==> src/rtl/collision_event_scheduler.sv <==
// Collects per-frame collision flags, merges them into a pending set at start of frame,
// and issues one event per handshake in fixed priority; stops after game over until restart.
module collision_event_scheduler #(
  parameter int NUM_EV = 6,
  parameter int ID_W   = 3,
  parameter int DROP_W = 8
) (
  input  logic              clk,
  input  logic              resetN,
  input  logic              startOfFrame,
  input  logic              restart,
  input  logic              gameover,
  input  logic              collision_bomb_player,
  input  logic              collision_aliens_missile,
  input  logic              collision_ship_missile,
  input  logic              collision_shields_missile,
  input  logic              collision_shields_bomb,
  output logic              event_valid,
  input  logic              event_ready,
  output logic [ID_W-1:0]   event_id,
  output logic [NUM_EV-1:0] pending_mask,
  output logic [DROP_W-1:0] drop_count,
  output logic              game_halted
);

  localparam logic [1:0] S_IDLE  = 2'd0;
  localparam logic [1:0] S_ISSUE = 2'd1;
  localparam logic [1:0] S_HALT  = 2'd2;

  localparam int CNT_W = $clog2(NUM_EV + 1);
  localparam int SUM_W = ((DROP_W > CNT_W) ? DROP_W : CNT_W) + 1;
  localparam logic [SUM_W-1:0] DROP_MAX = (SUM_W'(1) << DROP_W) - SUM_W'(1);

  function automatic logic [ID_W-1:0] lowest_idx(input logic [NUM_EV-1:0] m);
    lowest_idx = '0;
    for (int i = NUM_EV - 1; i >= 0; i--)
      if (m[i]) lowest_idx = ID_W'(i);
  endfunction

  function automatic logic [CNT_W-1:0] popcount(input logic [NUM_EV-1:0] m);
    popcount = '0;
    for (int i = 0; i < NUM_EV; i++)
      popcount = popcount + CNT_W'(m[i]);
  endfunction

  function automatic logic [DROP_W-1:0] sat_add(input logic [DROP_W-1:0] a,
                                                input logic [CNT_W-1:0]  b);
    logic [SUM_W-1:0] sum;
    sum = SUM_W'(a) + SUM_W'(b);
    if (sum > DROP_MAX) sat_add = {DROP_W{1'b1}};
    else                sat_add = sum[DROP_W-1:0];
  endfunction

  logic [1:0]        state_q, state_d;
  logic [NUM_EV-1:0] capture_q, capture_d;
  logic [NUM_EV-1:0] pending_q, pending_d;
  logic [DROP_W-1:0] drop_q, drop_d;
  logic [ID_W-1:0]   event_id_q, event_id_d;

  logic [NUM_EV-1:0] ev_in;
  logic [NUM_EV-1:0] ack_mask;
  logic [NUM_EV-1:0] pend_kept;
  logic              handshake;

  assign ev_in = {collision_shields_bomb, collision_shields_missile, collision_ship_missile,
                  collision_aliens_missile, collision_bomb_player, gameover};

  always_comb begin
    handshake  = (state_q == S_ISSUE) && event_ready;
    ack_mask   = handshake ? (NUM_EV'(1) << event_id_q) : '0;
    pend_kept  = pending_q & ~ack_mask;
    state_d    = state_q;
    capture_d  = capture_q;
    pending_d  = pending_q;
    drop_d     = drop_q;
    event_id_d = event_id_q;

    if (restart) begin
      state_d    = S_IDLE;
      capture_d  = '0;
      pending_d  = '0;
      drop_d     = '0;
      event_id_d = '0;
    end else if (state_q == S_HALT) begin
      capture_d = '0;
    end else begin
      // On SOF the finished frame moves to pending; same-cycle hits start the new frame.
      capture_d = startOfFrame ? ev_in : (capture_q | ev_in);
      pending_d = startOfFrame ? (pend_kept | capture_q) : pend_kept;
      if (startOfFrame)
        drop_d = sat_add(drop_q, popcount(pend_kept & capture_q));

      case (state_q)
        S_IDLE: begin
          if (pending_d != '0) begin
            state_d    = S_ISSUE;
            event_id_d = lowest_idx(pending_d);
          end
        end
        S_ISSUE: begin
          if (handshake) begin
            if (event_id_q == '0) begin
              state_d   = S_HALT;
              capture_d = '0;
            end else if (pending_d != '0) begin
              event_id_d = lowest_idx(pending_d);
            end else begin
              state_d = S_IDLE;
            end
          end
        end
        default: state_d = S_IDLE;
      endcase
    end
  end

  always_ff @(posedge clk or negedge resetN) begin
    if (!resetN) begin
      state_q    <= S_IDLE;
      capture_q  <= '0;
      pending_q  <= '0;
      drop_q     <= '0;
      event_id_q <= '0;
    end else begin
      state_q    <= state_d;
      capture_q  <= capture_d;
      pending_q  <= pending_d;
      drop_q     <= drop_d;
      event_id_q <= event_id_d;
    end
  end

  assign event_valid  = (state_q == S_ISSUE);
  assign event_id     = event_id_q;
  assign pending_mask = pending_q;
  assign drop_count   = drop_q;
  assign game_halted  = (state_q == S_HALT);

endmodule
==> config.mk <==
export PLATFORM = asap7
export DESIGN_NAME = collision_event_scheduler
export DESIGN_NICKNAME = d
export VERILOG_FILES = /design/src/rtl/collision_event_scheduler.sv
export SDC_FILE = /design/constraint.sdc
export NUM_CORES = 1
export LEC_CHECK = 0
export ABC_CLOCK_PERIOD_IN_PS = 890
export BUFFER_PORTS_ARGS = -buffer_cell BUFx4_ASAP7_75t_R
export CAP_MARGIN = 5
export CORE_UTILIZATION = 25
export CORNER = BC
export DETAILED_ROUTE_END_ITERATION = 6
export SKIP_CTS_REPAIR_TIMING = 1
export SLEW_MARGIN = 25
export SYNTH_ARGS = -nofsm -noshare
export SYNTH_HDL_FRONTEND = slang
export SYNTH_SLANG_ARGS = --single-unit
==> constraint.sdc <==
# times in ps, capacitances in fF
create_clock -name clk -period 890 [get_ports clk]
set_clock_uncertainty 20 [all_clocks]
set_input_delay 44.5 -clock clk [delete_from_list [all_inputs] [get_ports clk]]
set_output_delay 44.5 -clock clk [all_outputs]
set_load 0.5 [all_outputs]
# After elaboration in Yosys (flattened, before gate mapping)
# Index checks and enable logic that the tools add are counted.
totals:
  register_bits: 25
  in_bits: 11
  out_inout_bits: 19
  word_cells: 67
classes:
  add_sub_neg: 6
  magnitude_cmp: 1
  n_eq_ne: 7
  n_shift: 1
  mux: 33
  bitwise: 5
  n_reduce_logical: 9
op_table:
  columns: ["operator", "count"]
  rows:
  - ["6-bit 2-to-1 mux", 10]
  - ["3-bit 2-to-1 mux", 11]
  - ["8-bit 2-to-1 mux", 4]
  - ["6-bit AND", 2]
  - ["2-bit 2-to-1 mux", 6]
  - ["6-bit bitwise OR", 2]
  - ["3-bit by 1-bit adder with 3-bit output", 3]
  - ["8-bit by 3-bit adder with 9-bit output", 1]
  - ["9-bit by 8-bit greater-than comparator with 1-bit output (second input constant)", 1]
  - ["4-bit AND reduction", 2]
  - ["3-bit inequality test (second input constant)", 2]
  - ["6-bit NOT", 1]
  - ["3-bit one-hot mux with 2 select lines", 1]
  - ["6-bit nonzero test", 1]
  - ["1-bit by 3-bit << shifter with 6-bit output (first input constant)", 1]
  - ["4-bit by 3-bit inequality test with 1-bit output (second input constant)", 1]
  - ["2-bit one-hot mux with 2 select lines", 1]
  - ["2-bit by 1-bit adder with 3-bit output", 1]
  - ["3-bit zero test", 1]
  - ["3-bit by 2-bit inequality test with 1-bit output (second input constant)", 1]
  - ["3-bit nonzero test", 1]
  - ["1-bit by 1-bit adder with 2-bit output", 1]
  - ["2-bit by 1-bit equality test with 1-bit output (second input constant)", 1]
  - ["2-bit equality test (second input constant)", 1]
  - ["5 further kinds", 5]

# Longest topological paths before layout
# Gate-level depths: netlist of the first run.
logic_depth:
  ltp_word: 19
  ltp_mapped: 14
  ltp_nobuf: 13

# Least setup slack after synthesis of the first run
# No wires, ideal clock.
synth_path:
  kind: "flip-flop to flip-flop"
  start: "register event_id_q[0], in the netlist event_id[0]"
  end: "register drop_q[6], in the netlist drop_count[6]"
  setup_time_ps: 15.4
  t_arrival_ps: 433.8
  required_time_ps: 854.6
  slack_ps: 420.8
  path_stages_with_launch: 14
  n_path_buf: 0
  synth_period_minus_slack_ps: 469.2
  cell_sequence: "DFFASRHQNx1 > AND2x2 > AND4x2 > OR3x4 > FAx1 > FAx1 > FAx1 > INVx1 > FAx1 > INVx1 > MAJx2 > OR5x1 > XNOR2x2 > OAI21x1"
synth_via:
  elab_chain_len: 16
synth_lines:
  columns: ["element", "line", "rtl"]
  rows:
  - ["start: declaration", "58", "logic [ID_W-1:0] event_id_q, event_id_d;"]
  - ["start signal: assignment", "129", "event_id_q <= event_id_d;"]
  - ["1-bit by 3-bit << shifter with 6-bit output *", "70", "ack_mask = handshake ? (NUM_EV'(1) << event_id_q) : '0;"]
  - ["6-bit 2-to-1 mux *", "70", null]
  - ["6-bit NOT *", "71", "pend_kept = pending_q & ~ack_mask;"]
  - ["6-bit AND *", "71", null]
  - ["6-bit AND *", "91", "drop_d = sat_add(drop_q, popcount(pend_kept & capture_q));"]
  - ["1-bit by 1-bit adder with 2-bit output", "43", "popcount = popcount + CNT_W'(m[i]);"]
  - ["2-bit by 1-bit adder with 3-bit output", "43", null]
  - ["3-bit by 1-bit adder with 3-bit output (2 in a row)", "43", null]
  - ["3-bit by 1-bit adder with 3-bit output *", "43", null]
  - ["8-bit by 3-bit adder with 9-bit output *", "49", "sum = SUM_W'(a) + SUM_W'(b);"]
  - ["9-bit by 8-bit greater-than comparator with 1-bit output", "50", "if (sum > DROP_MAX) sat_add = {DROP_W{1'b1}};"]
  - ["8-bit 2-to-1 mux *", "50", null]
  - ["8-bit 2-to-1 mux *", "90", "if (startOfFrame)"]
  - ["8-bit 2-to-1 mux *", "84", "end else if (state_q == S_HALT) begin"]
  - ["8-bit 2-to-1 mux *", "78", "if (restart) begin"]
  - ["end signal: assignment", "128", "drop_q <= drop_d;"]
  - ["end: declaration", "57", "logic [DROP_W-1:0] drop_q, drop_d;"]
# Mark *: on every way between the ends. The rest lies on a longest branch, timed or not. The select of a mux whose other input is x is not followed.
# A chain may end at the register's enable or synchronous reset.

# Worst setup path in the final report of the first run
layout_path:
  start: "register event_id_q[2], in the netlist event_id[2]"
  end: "register drop_q[6], in the netlist drop_count[6]"
# The elaborated chain is that of the path after synthesis.

==> metrics.md, run 1 <==
| Metric | Value |
|---|---|
| Root buf cell | `BUFx2` |
| DR iter-0 viols | `a little under 70` |
| Die X | `~12 um` |
| Switching share of power | `0.431` |
| Placer congestion estimate | `about 0.51` |
| CP arrival | `515 ps` |
| Clock sinks | `25` |
| GRT overflow | `0` |
| Pre-CTS setup slack | `about 400 ps` |
| Slew @ Worst Pin | `~83 ps` |
| Crit path kind | `reg2reg` |
| Final hold viol count | `0` |
| Combinational Power Share | `0.545` |
| Cell area after synthesis | `about 26 um^2` |
| Flop pwr share | `0.337` |
| Syn_area_per_cell | `roughly 0.14 um^2` |
| Placed inst area | `between 30 and 40 um^2` |
| I/O Buffers | `29` |
| GRT Overall Usage | `0.0489` |
| P&R area growth vs syn | `22.4%` |
| Clock Pin Slew Worst Setup and Hold Paths | `~33 ps` |
| Final nets | `roughly 260` |
| CTS Buffer Depth | `2` |
| Worst Setup End Kind | `flop` |
| Post-route setup TNS | `0 ps` |
| Status | `finished clean` |
| Max_cap viols | `0` |
| Share of cells above drive strength 1 | `0.339` |
| DRC viols | `0` |
| Area of the multi-input gates | `between 10 and 15 um^2` |
| Max_slew headroom | `0.739` |
| Vias in the first global route | `between 1500 and 2000` |
| Fmax | `just under 2 GHz` |
| Routed WL | `594 um` |
| Worst setup SP type | `flop` |
| Row count | `37` |
| Die height | `~12 um` |
| Internal | `roughly 0.095 mW` |
| RR Startpoint | `event_id[2]` |
| FF-to-FF End | `drop_count[6]` |
| Vias | `around 2000` |
| Synth Register Bits | `25` |
| Final HPWL DP | `approximately 450 um` |
| Register area | `about 9.5 um^2` |
| Register area share after synthesis | `0.359` |
| Core Util, Final | `0.317` |
| IO Pins | `30` |
| Clock power frac | `0.118` |
| CP Max Fanout | `8` |
| CP Data Required Time | `~900 ps` |
| CTS tree | `built` |
| Fin. max-slew vios | `0` |
| Maximum vdd ir drop | `0.00140 V` |
| Core area | `between 100 and 150 um^2` |
| DR pass1 iterations | `4` |
| Hold Path Class | `in2async` |
| Clock Latency Late Sink | `about 38 ps` |
| Via density | `~6.3` |
| Fill count | `494` |
| Die area | `about 150 um^2` |
| Global-route wire length before repair | `~950 um` |
| Largest net degree at the start of global routing | `26` |
| Initial Util | `0.259` |
| RSZ-0062 raised after global routing | `false` |
| Synth cell types | `43` |
| Final setup fails | `0` |
| R2R depth | `13` |
| CTS Buf Count | `3` |
| H-tree levels | `1` |
| Yosys warning total | `1` |
| Routed Antenna Nets | `0` |
| Syn Inst Count | `a little under 200` |
| Setup ws final | `around 380 ps` |
| Diode count | `0` |
| Sw power | `about 0.072 mW` |
| Fin area | `32.3 um^2` |
| DR WL/cell | `1.86 um` |
| Leakage power | `approximately 16 nW` |
| Pwr/cell area | `a little over 5000 nW/um^2` |
| Reg2reg setup slack | `approximately 380 ps` |
| Final hold slack | `about 1.7 ps` |
| Final Cycle Share | `0.573` |
| Min cycle time layout | `just over 500 ps` |
==> worst max-delay path by stage <==
stage	start	to	slack, ps
after global placement	event_id[2]	drop_count[6]	400
final	event_id[2]	drop_count[6]	380
after CTS	event_id[2]	drop_count[6]	381
after floorplan	event_id[0]	drop_count[6]	421
after detailed placement	event_id[2]	drop_count[6]	388
after global routing	event_id[2]	drop_count[6]	367
==> per-layer routing <==
layer  wire, um  vias up  share of wire  track usage
M7            0        -              0            0
M6            0        0              0            0
M5           17        0          0.029       0.0129
M4           43       19          0.072       0.0136
M3          294      117           0.49       0.0966
M2          238     1119           0.40        0.115
M1            -      752              -            -
==> sequential cells by signal, indices dropped and copies added, names as in the netlist <==
signal	count
event_id	3
drop_count	8
capture_q	6
state_q	2
pending_mask	6
==> through the flow <==
stage	power [mW]	std cells
floorplan	0.129	217
global placement	0.147	314
detailed placement	0.147	314
CTS	0.167	318
global route	0.173	319
finish	0.167	319
==> cell families after synthesis <==
group | after synthesis | synth area share
compound gates | 56 | 0.243
buf+inv | 34 | 0.0746
other cells | 1 | 0.00166
flops | 25 | 0.359
fa+ha+maj | 5 | 0.0359
xor+xnor | 4 | 0.0243
simple gates | 68 | 0.261
==> placed cells by master (no fill, tap or decap), types with 5 or more instances in the layout <==
cell,instances
BUFx4,29
DFFASRHQNx1,25
TIEHIx1,25
INVx1,24
AO21x1,18
NAND2x1,14
AND2x2,11
OA21x2,9
OR3x1,9
NOR2x1,8
OA211x2,6
BUFx2,5
==> final cells by class <==
cell class / count / share of cell area
clock buffer: 4 / 0.00903
sequential: 25 / 0.293
timing repair buffer: 30 / 0.0939
multi-input combinational: 133 / 0.461
inverter: 28 / 0.0420
tap: 74 / 0.0668
tie: 25 / 0.0339
==> worst max-delay path, cell delays in order (launching register included) <==
cell and delay, ps:
DFFASRHQNx1 69, AND2x4 26, AND4x2 19, OR3x4 36, FAx1 70, FAx1 70
FAx1 43, INVx1 20, FAx1 26, INVx1 12, MAJx2 22, OR5x1 33
XNOR2x2 20, OAI21x1 8
==> Yosys cell counts (all sizes together) <==
master	instances	area (um^2)
AND2	12	1.11
AOI21	4	0.467
MAJ	1	0.131
OR3	10	0.919
XNOR2	3	0.481
INV	28	1.36
NAND2	14	1.22
AO32	1	0.117
NOR2	8	0.700
AO211	1	0.233
OA211	6	0.700
OA22	2	0.292
AOI211	1	0.175
OAI22	3	0.437
OR5	4	0.467
AO33	2	0.292
AO22	3	0.394
BUF	6	0.612
AND5	4	0.642
OA21	9	0.919
AND4	4	0.437
NAND3	2	0.321
AND3	1	0.0875
AOI221	1	0.204
OAI21	4	0.467
TIEHI	1	0.0437
AO21	18	1.57
XOR2	1	0.160
DFFASRHQN	25	9.48
OR2	4	0.350
AO221	1	0.146
OR4	3	0.306
FA	4	0.816
NOR3	2	0.321
==> power groups by stage <==
stage                     clock network (mW)  logic [mW]  registers (mW)
after floorplan                            0      0.0779          0.0509
after global placement                     0      0.0902          0.0571
after detailed placement                   0      0.0902          0.0572
after CTS                             0.0201      0.0908          0.0562
after global routing                  0.0208      0.0949          0.0571
final                                 0.0197      0.0912          0.0562
Power figures use the tool's default switching activity.
==> run 2, diff against run 1 <==
- ABC_CLOCK_PERIOD_IN_PS: 890 -> 410
- clock period: 890 -> 410 ps (I/O delays scaled with it)
==> metrics.md, run 2 (synthesized netlist as in run 1, its figures left out) <==
| Metric | Value |
|---|---|
| Worst Hold Endpoint | `capture_q[5]` |
| Max incr delay on CP | `about 67 ps` |
| Die area | `about 150 um^2` |
| P&R area growth vs syn | `38.6%` |
| CP arrival | `about 430 ps` |
| Fin. max-slew vios | `0` |
| Worst setup SP type | `flop` |
| Final setup fails | `7` |
| Slowest-stage cell, CP | `FAx1` |
| Routed WL | `641 um` |
| Worst Setup End Kind | `flop` |
| CP Max Fanout | `3` |
| Fmax | `between 2 and 2.5 GHz` |
| Max reg flops | `8` |
| I/O Buffers | `29` |
| Hold Path Class | `in2reg` |
| Min cycle time layout | `between 400 and 500 ps` |
| GRT overflow | `0` |
| Initial Util | `0.259` |
| RSZ-0062 raised after global routing | `true` |
| Clock Pin Slew Worst Setup and Hold Paths | `35 ps` |
| Failing checks | `negative setup slack` |
| Clock sinks | `25` |
| Clock Latency Late Sink | `roughly 39 ps` |
| H-tree levels | `1` |
| Hold Crit Depth | `4` |
| Root buf cell | `BUFx2` |
| IO Pins | `30` |
| Final nets | `around 300` |
| Placer congestion estimate | `0.530` |
| DR iter-0 viols | `53` |
| Crit path kind | `reg2reg` |
| Leakage power | `just over 20 nW` |
| Status | `complete, but fails checks` |
| Reg2reg setup slack | `-16 ps` |
| Setup ws final | `-16.2 ps` |
| Final hold viol count | `0` |
| Global-route wire length before repair | `approximately 980 um` |
| HP Start | `startOfFrame` |
| Row count | `37` |
| RR Startpoint | `event_id[1]` |
| Slew @ Worst Pin | `about 85 ps` |
| FF-to-FF End | `drop_count[6]` |
| CTS Buffer Depth | `2` |
| Critical Path, Cell by Cell | `AND2x2, AND4x2, OR3x4, FAx1, FAx1, FAx1, INVx1, FAx1, INVx1, MAJx2, OR5x1, XNOR2x2, OAI21x1` |
| Core area | `~100 um^2` |
| GRT Overall Usage | `0.0509` |
| Pwr/cell area | `11500 nW/um^2` |
| Via density | `approximately 6.1` |
| Routed Antenna Nets | `0` |
| DR WL/cell | `approximately 1.8 um` |
| Power consumption | `0.419 mW` |
| Maximum vdd ir drop | `around 0.0033 V` |
| DR pass1 iterations | `3` |
| R2R depth | `13` |
| Final Cycle Share | `1.04` |
| Vias | `around 2200` |
| Max_cap viols | `0` |
| Most frequent cells in the layout | `BUFx4, DFFASRHQNx1, TIEHIx1, BUFx2, BUFx3` |
| CP Data Required Time | `~420 ps` |
| Final HPWL DP | `between 400 and 500 um` |
| Max_slew headroom | `0.735` |
| CTS Buf Count | `3` |
| Die X | `between 10 and 15 um` |
| DRC viols | `0` |
| Die height | `12.3 um` |
| Largest net degree at the start of global routing | `26` |
| CP dominant cell by count | `FAx1` |
| Diode count | `0` |
| Share of cells above drive strength 1 | `0.452` |
| CTS tree | `built` |
| Commonest non-fill, non-tap cell in the layout | `BUFx4` |
| Final hold slack | `5.29 ps` |
| Vias in the first global route | `1997` |
## run 2: worst max-delay path, delay by kind of cell, from the launching register on
family | cells | cell delay [ps]
AOI/OAI and AO/OA | 1 | 8
xor gates and xnor gates | 1 | 20
adders and majority gates | 5 | 190
buffers and inverters | 2 | 28
DFF | 1 | 48
and+or+nand+nor | 4 | 97
## run 2: area by class of cell
| class | count | area (um^2) |
|---|---|---|
| Multi-Input combinational cell | 133 | 15.1 |
| Timing Repair Buffer | 77 | 6.90 |
| Inverter | 28 | 1.36 |
| Sequential cell | 25 | 9.48 |
| Tap cell | 74 | 2.16 |
| Tie cell | 25 | 1.09 |
| Fill cell | 482 | 65.4 |
| Clock buffer | 4 | 0.452 |
## run 2: metrics by stage
stage                     TNS (ps)  cell area, um^2   util  setup WS, ps  std cells
after floorplan               -152             27.4      -         -41.2        217
after global placement       -83.8             33.7  0.330         -17.2        333
after detailed placement      -142             33.7  0.330         -25.4        333
after CTS                     -209             34.1  0.334         -34.7        337
after global routing          -159             36.6  0.359         -29.0        366
final                        -72.0             36.6  0.359         -16.2        366
## run 2: where the power goes
part	total [mW]	switching, mW	leakage (nW)	internal, mW
Clock	0.0574	0.0307	0.359	0.0267
Sequential	0.106	0.0142	2.62	0.0916
Combinational	0.256	0.123	17.3	0.133
## run 2: routing by layer
layer,wire length (um),vias up,global-route usage
M1,-,846,-
M4,57,19,0.0149
M7,0,-,0
M5,12,0,0.00935
M6,0,0,0
M2,250,1234,0.120
M3,321,137,0.103
## run 2: worst max-delay path by stage
stage                     slack (ps)  cells past startpoint        start            end
final                            -16                     13  event_id[1]  drop_count[6]
after global routing             -29                     13  event_id[1]  drop_count[6]
after global placement           -17                     14  event_id[1]  drop_count[6]
after floorplan                  -41                     13  event_id[1]  drop_count[6]
after detailed placement         -25                     14  event_id[1]  drop_count[6]
after CTS                        -35                     14  event_id[1]  drop_count[6]
==> run 3, diff against run 2 <==
- CELL_PAD_IN_SITES_DETAIL_PLACEMENT: default -> 0
- CELL_PAD_IN_SITES_GLOBAL_PLACEMENT: default -> 1
- PLACE_DENSITY_LB_ADDON: default -> 0.1
==> metrics.md, run 3 (synthesized netlist as in run 1, its figures left out) <==
| Metric | Value |
|---|---|
| H-tree levels | `1` |
| Commonest non-fill, non-tap cell in the layout | `BUFx4` |
| Final setup fails | `8` |
| Row count | `37` |
| Vias in the first global route | `roughly 2000` |
| Die height | `roughly 12 um` |
| Most frequent cells in the layout | `BUFx4, BUFx3, DFFASRHQNx1, TIEHIx1, BUFx2` |
| DRC viols | `0` |
| RSZ-0062 raised after global routing | `true` |
| CP Launch Point | `event_id[2]` |
| Critical Path, Cell by Cell | `AND2x4, AND4x2, OR3x4, FAx1, BUFx3, FAx1, FAx1, BUFx3, NAND2x1, AO21x1, AO21x1, AO21x1, OR5x1, AOI21x1` |
| Final HPWL DP | `approximately 530 um` |
| Initial Util | `0.259` |
| CTS tree | `built` |
| I/O Buffers | `29` |
| Clock Pin Slew Worst Setup and Hold Paths | `roughly 39 ps` |
| Worst setup SP type | `flop` |
| Fin. max-slew vios | `0` |
| Power consumption | `0.410 mW` |
| Max_slew headroom | `0.693` |
| Routed length on M4 | `about 40 um` |
| Max_cap viols | `0` |
| CP bufs+invs | `2` |
| M2 WL | `298 um` |
| Crit path kind | `reg2reg` |
| CP Max Fanout | `4` |
| CTS Buf Count | `3` |
| Worst Setup End Kind | `flop` |
| Status | `complete, but fails checks` |
| Core area | `102 um^2` |
| Placer congestion estimate | `between 0.5 and 0.6` |
| Final hold viol count | `0` |
| Failing checks | `negative setup slack` |
| Root buf cell | `BUFx2` |
| DR WL/cell | `~1.9 um` |
| Maximum vdd ir drop | `between 0.002 and 0.0025 V` |
| Fmax | `~2.4 GHz` |
| Setup ws final | `-13.9 ps` |
| Die X | `~12 um` |
| Final nets | `310` |
| Largest net degree at the start of global routing | `26` |
| IO Pins | `30` |
| Max incr delay on CP | `between 50 and 60 ps` |
| CP arrival | `about 430 ps` |
| P&R area growth vs syn | `37.6%` |
| CTS Buffer Depth | `2` |
| Routed WL | `between 600 and 700 um` |
| Final hold slack | `1.29 ps` |
| Via density | `between 6 and 7` |
| RR Startpoint | `event_id[2]` |
| Post-route setup TNS | `-80.0 ps` |
| Slowest-stage cell, CP | `FAx1` |
| Kind of cell adding the most delay to the critical path | `adder cells` |
| Clock Latency Late Sink | `approximately 40 ps` |
| Share of cells above drive strength 1 | `0.449` |
| CP Data Required Time | `418 ps` |
| Pwr/cell area | `about 11000 nW/um^2` |
| Routed Antenna Nets | `0` |
| Diode count | `0` |
| GRT Overall Usage | `0.0565` |
| DR iter-0 viols | `47` |
| Clock sinks | `25` |
| Min cycle time layout | `424 ps` |
| DR pass1 iterations | `4` |
| Max reg flops | `8` |
| Hold Path Class | `in2async` |
| Vias | `roughly 2200` |
| Die area | `151 um^2` |
| GRT overflow | `0` |
| DR WL M3 | `347 um` |
| Slew @ Worst Pin | `between 90 and 100 ps` |
| Core Util, Final | `0.356` |
| Global-route wire length before repair | `around 1.1 mm` |
| Leakage power | `about 20 nW` |
| Final Cycle Share | `1.03` |
run 3: cell count changes in the layout (fill, tap and decap cells not counted):
cell     change
BUFx3        +3
AND5x1       +1
AND5x2       -1
BUFx12       -1
BUFx6f       -1
INVx4        +1
NAND2x1      +1
NAND2x2      -1
run 3: worst reg2reg max path: stages, from the launching register on:
cell and delay (ps):
DFFASRHQNx1 50, AND2x4 18, AND4x2 15, OR3x4 34
FAx1 49, BUFx3 18, FAx1 53, FAx1 28
BUFx3 20, NAND2x1 8, AO21x1 17, AO21x1 17
AO21x1 20, OR5x1 35, AOI21x1 10
run 3: cell type report:
type | count | area, um^2
clock buffers | 3 | 0.219
well taps | 74 | 2.16
fillers | 553 | 65.7
clock inverters | 1 | 0.0875
multi-input cells | 133 | 14.9
tie cells | 25 | 1.09
inverters | 28 | 1.36
flip-flops and latches | 25 | 9.48
repair buffers | 79 | 7.01
run 3: through the flow:
| stage | instance area, um^2 | std cells | worst slack [ps] |
|---|---|---|---|
| 2_1_floorplan | 27.4 | 217 | -41.2 |
| 3_3_place_gp | 33.9 | 337 | -22.2 |
| 3_5_place_dp | 33.9 | 337 | -26.2 |
| 4_1_cts | 34.2 | 341 | -31.8 |
| 5_1_grt | 36.3 | 368 | -27.5 |
| 6_report | 36.3 | 368 | -13.9 |
run 3: final timing paths:
check                                  end  slack, ps  depth (start not counted)
hold reg to reg              drop_count[7]         24                          1
setup / recovery             drop_count[7]        -14                         14
max in group asynchronous  pending_mask[0]        337                          4
hold / removal               drop_count[2]          1                          4
min in group clk              capture_q[5]          3                          4
setup reg to reg             drop_count[7]        -14                         14
run 3: per-layer routing:
metal | global-route usage | vias to the layer above | part of all wire
M2 | 0.134 | 1263 | 0.43
M6 | 0 | 0 | 0
M1 | - | 850 | -
M4 | 0.0130 | 17 | 0.056
M5 | 0.0129 | 0 | 0.020
M7 | 0 | - | 0
M3 | 0.114 | 91 | 0.50
run 3: where the power goes:
part           internal (mW)  switching [mW]
sequential            0.0916          0.0138
clock                 0.0119          0.0340
combinational          0.136           0.122
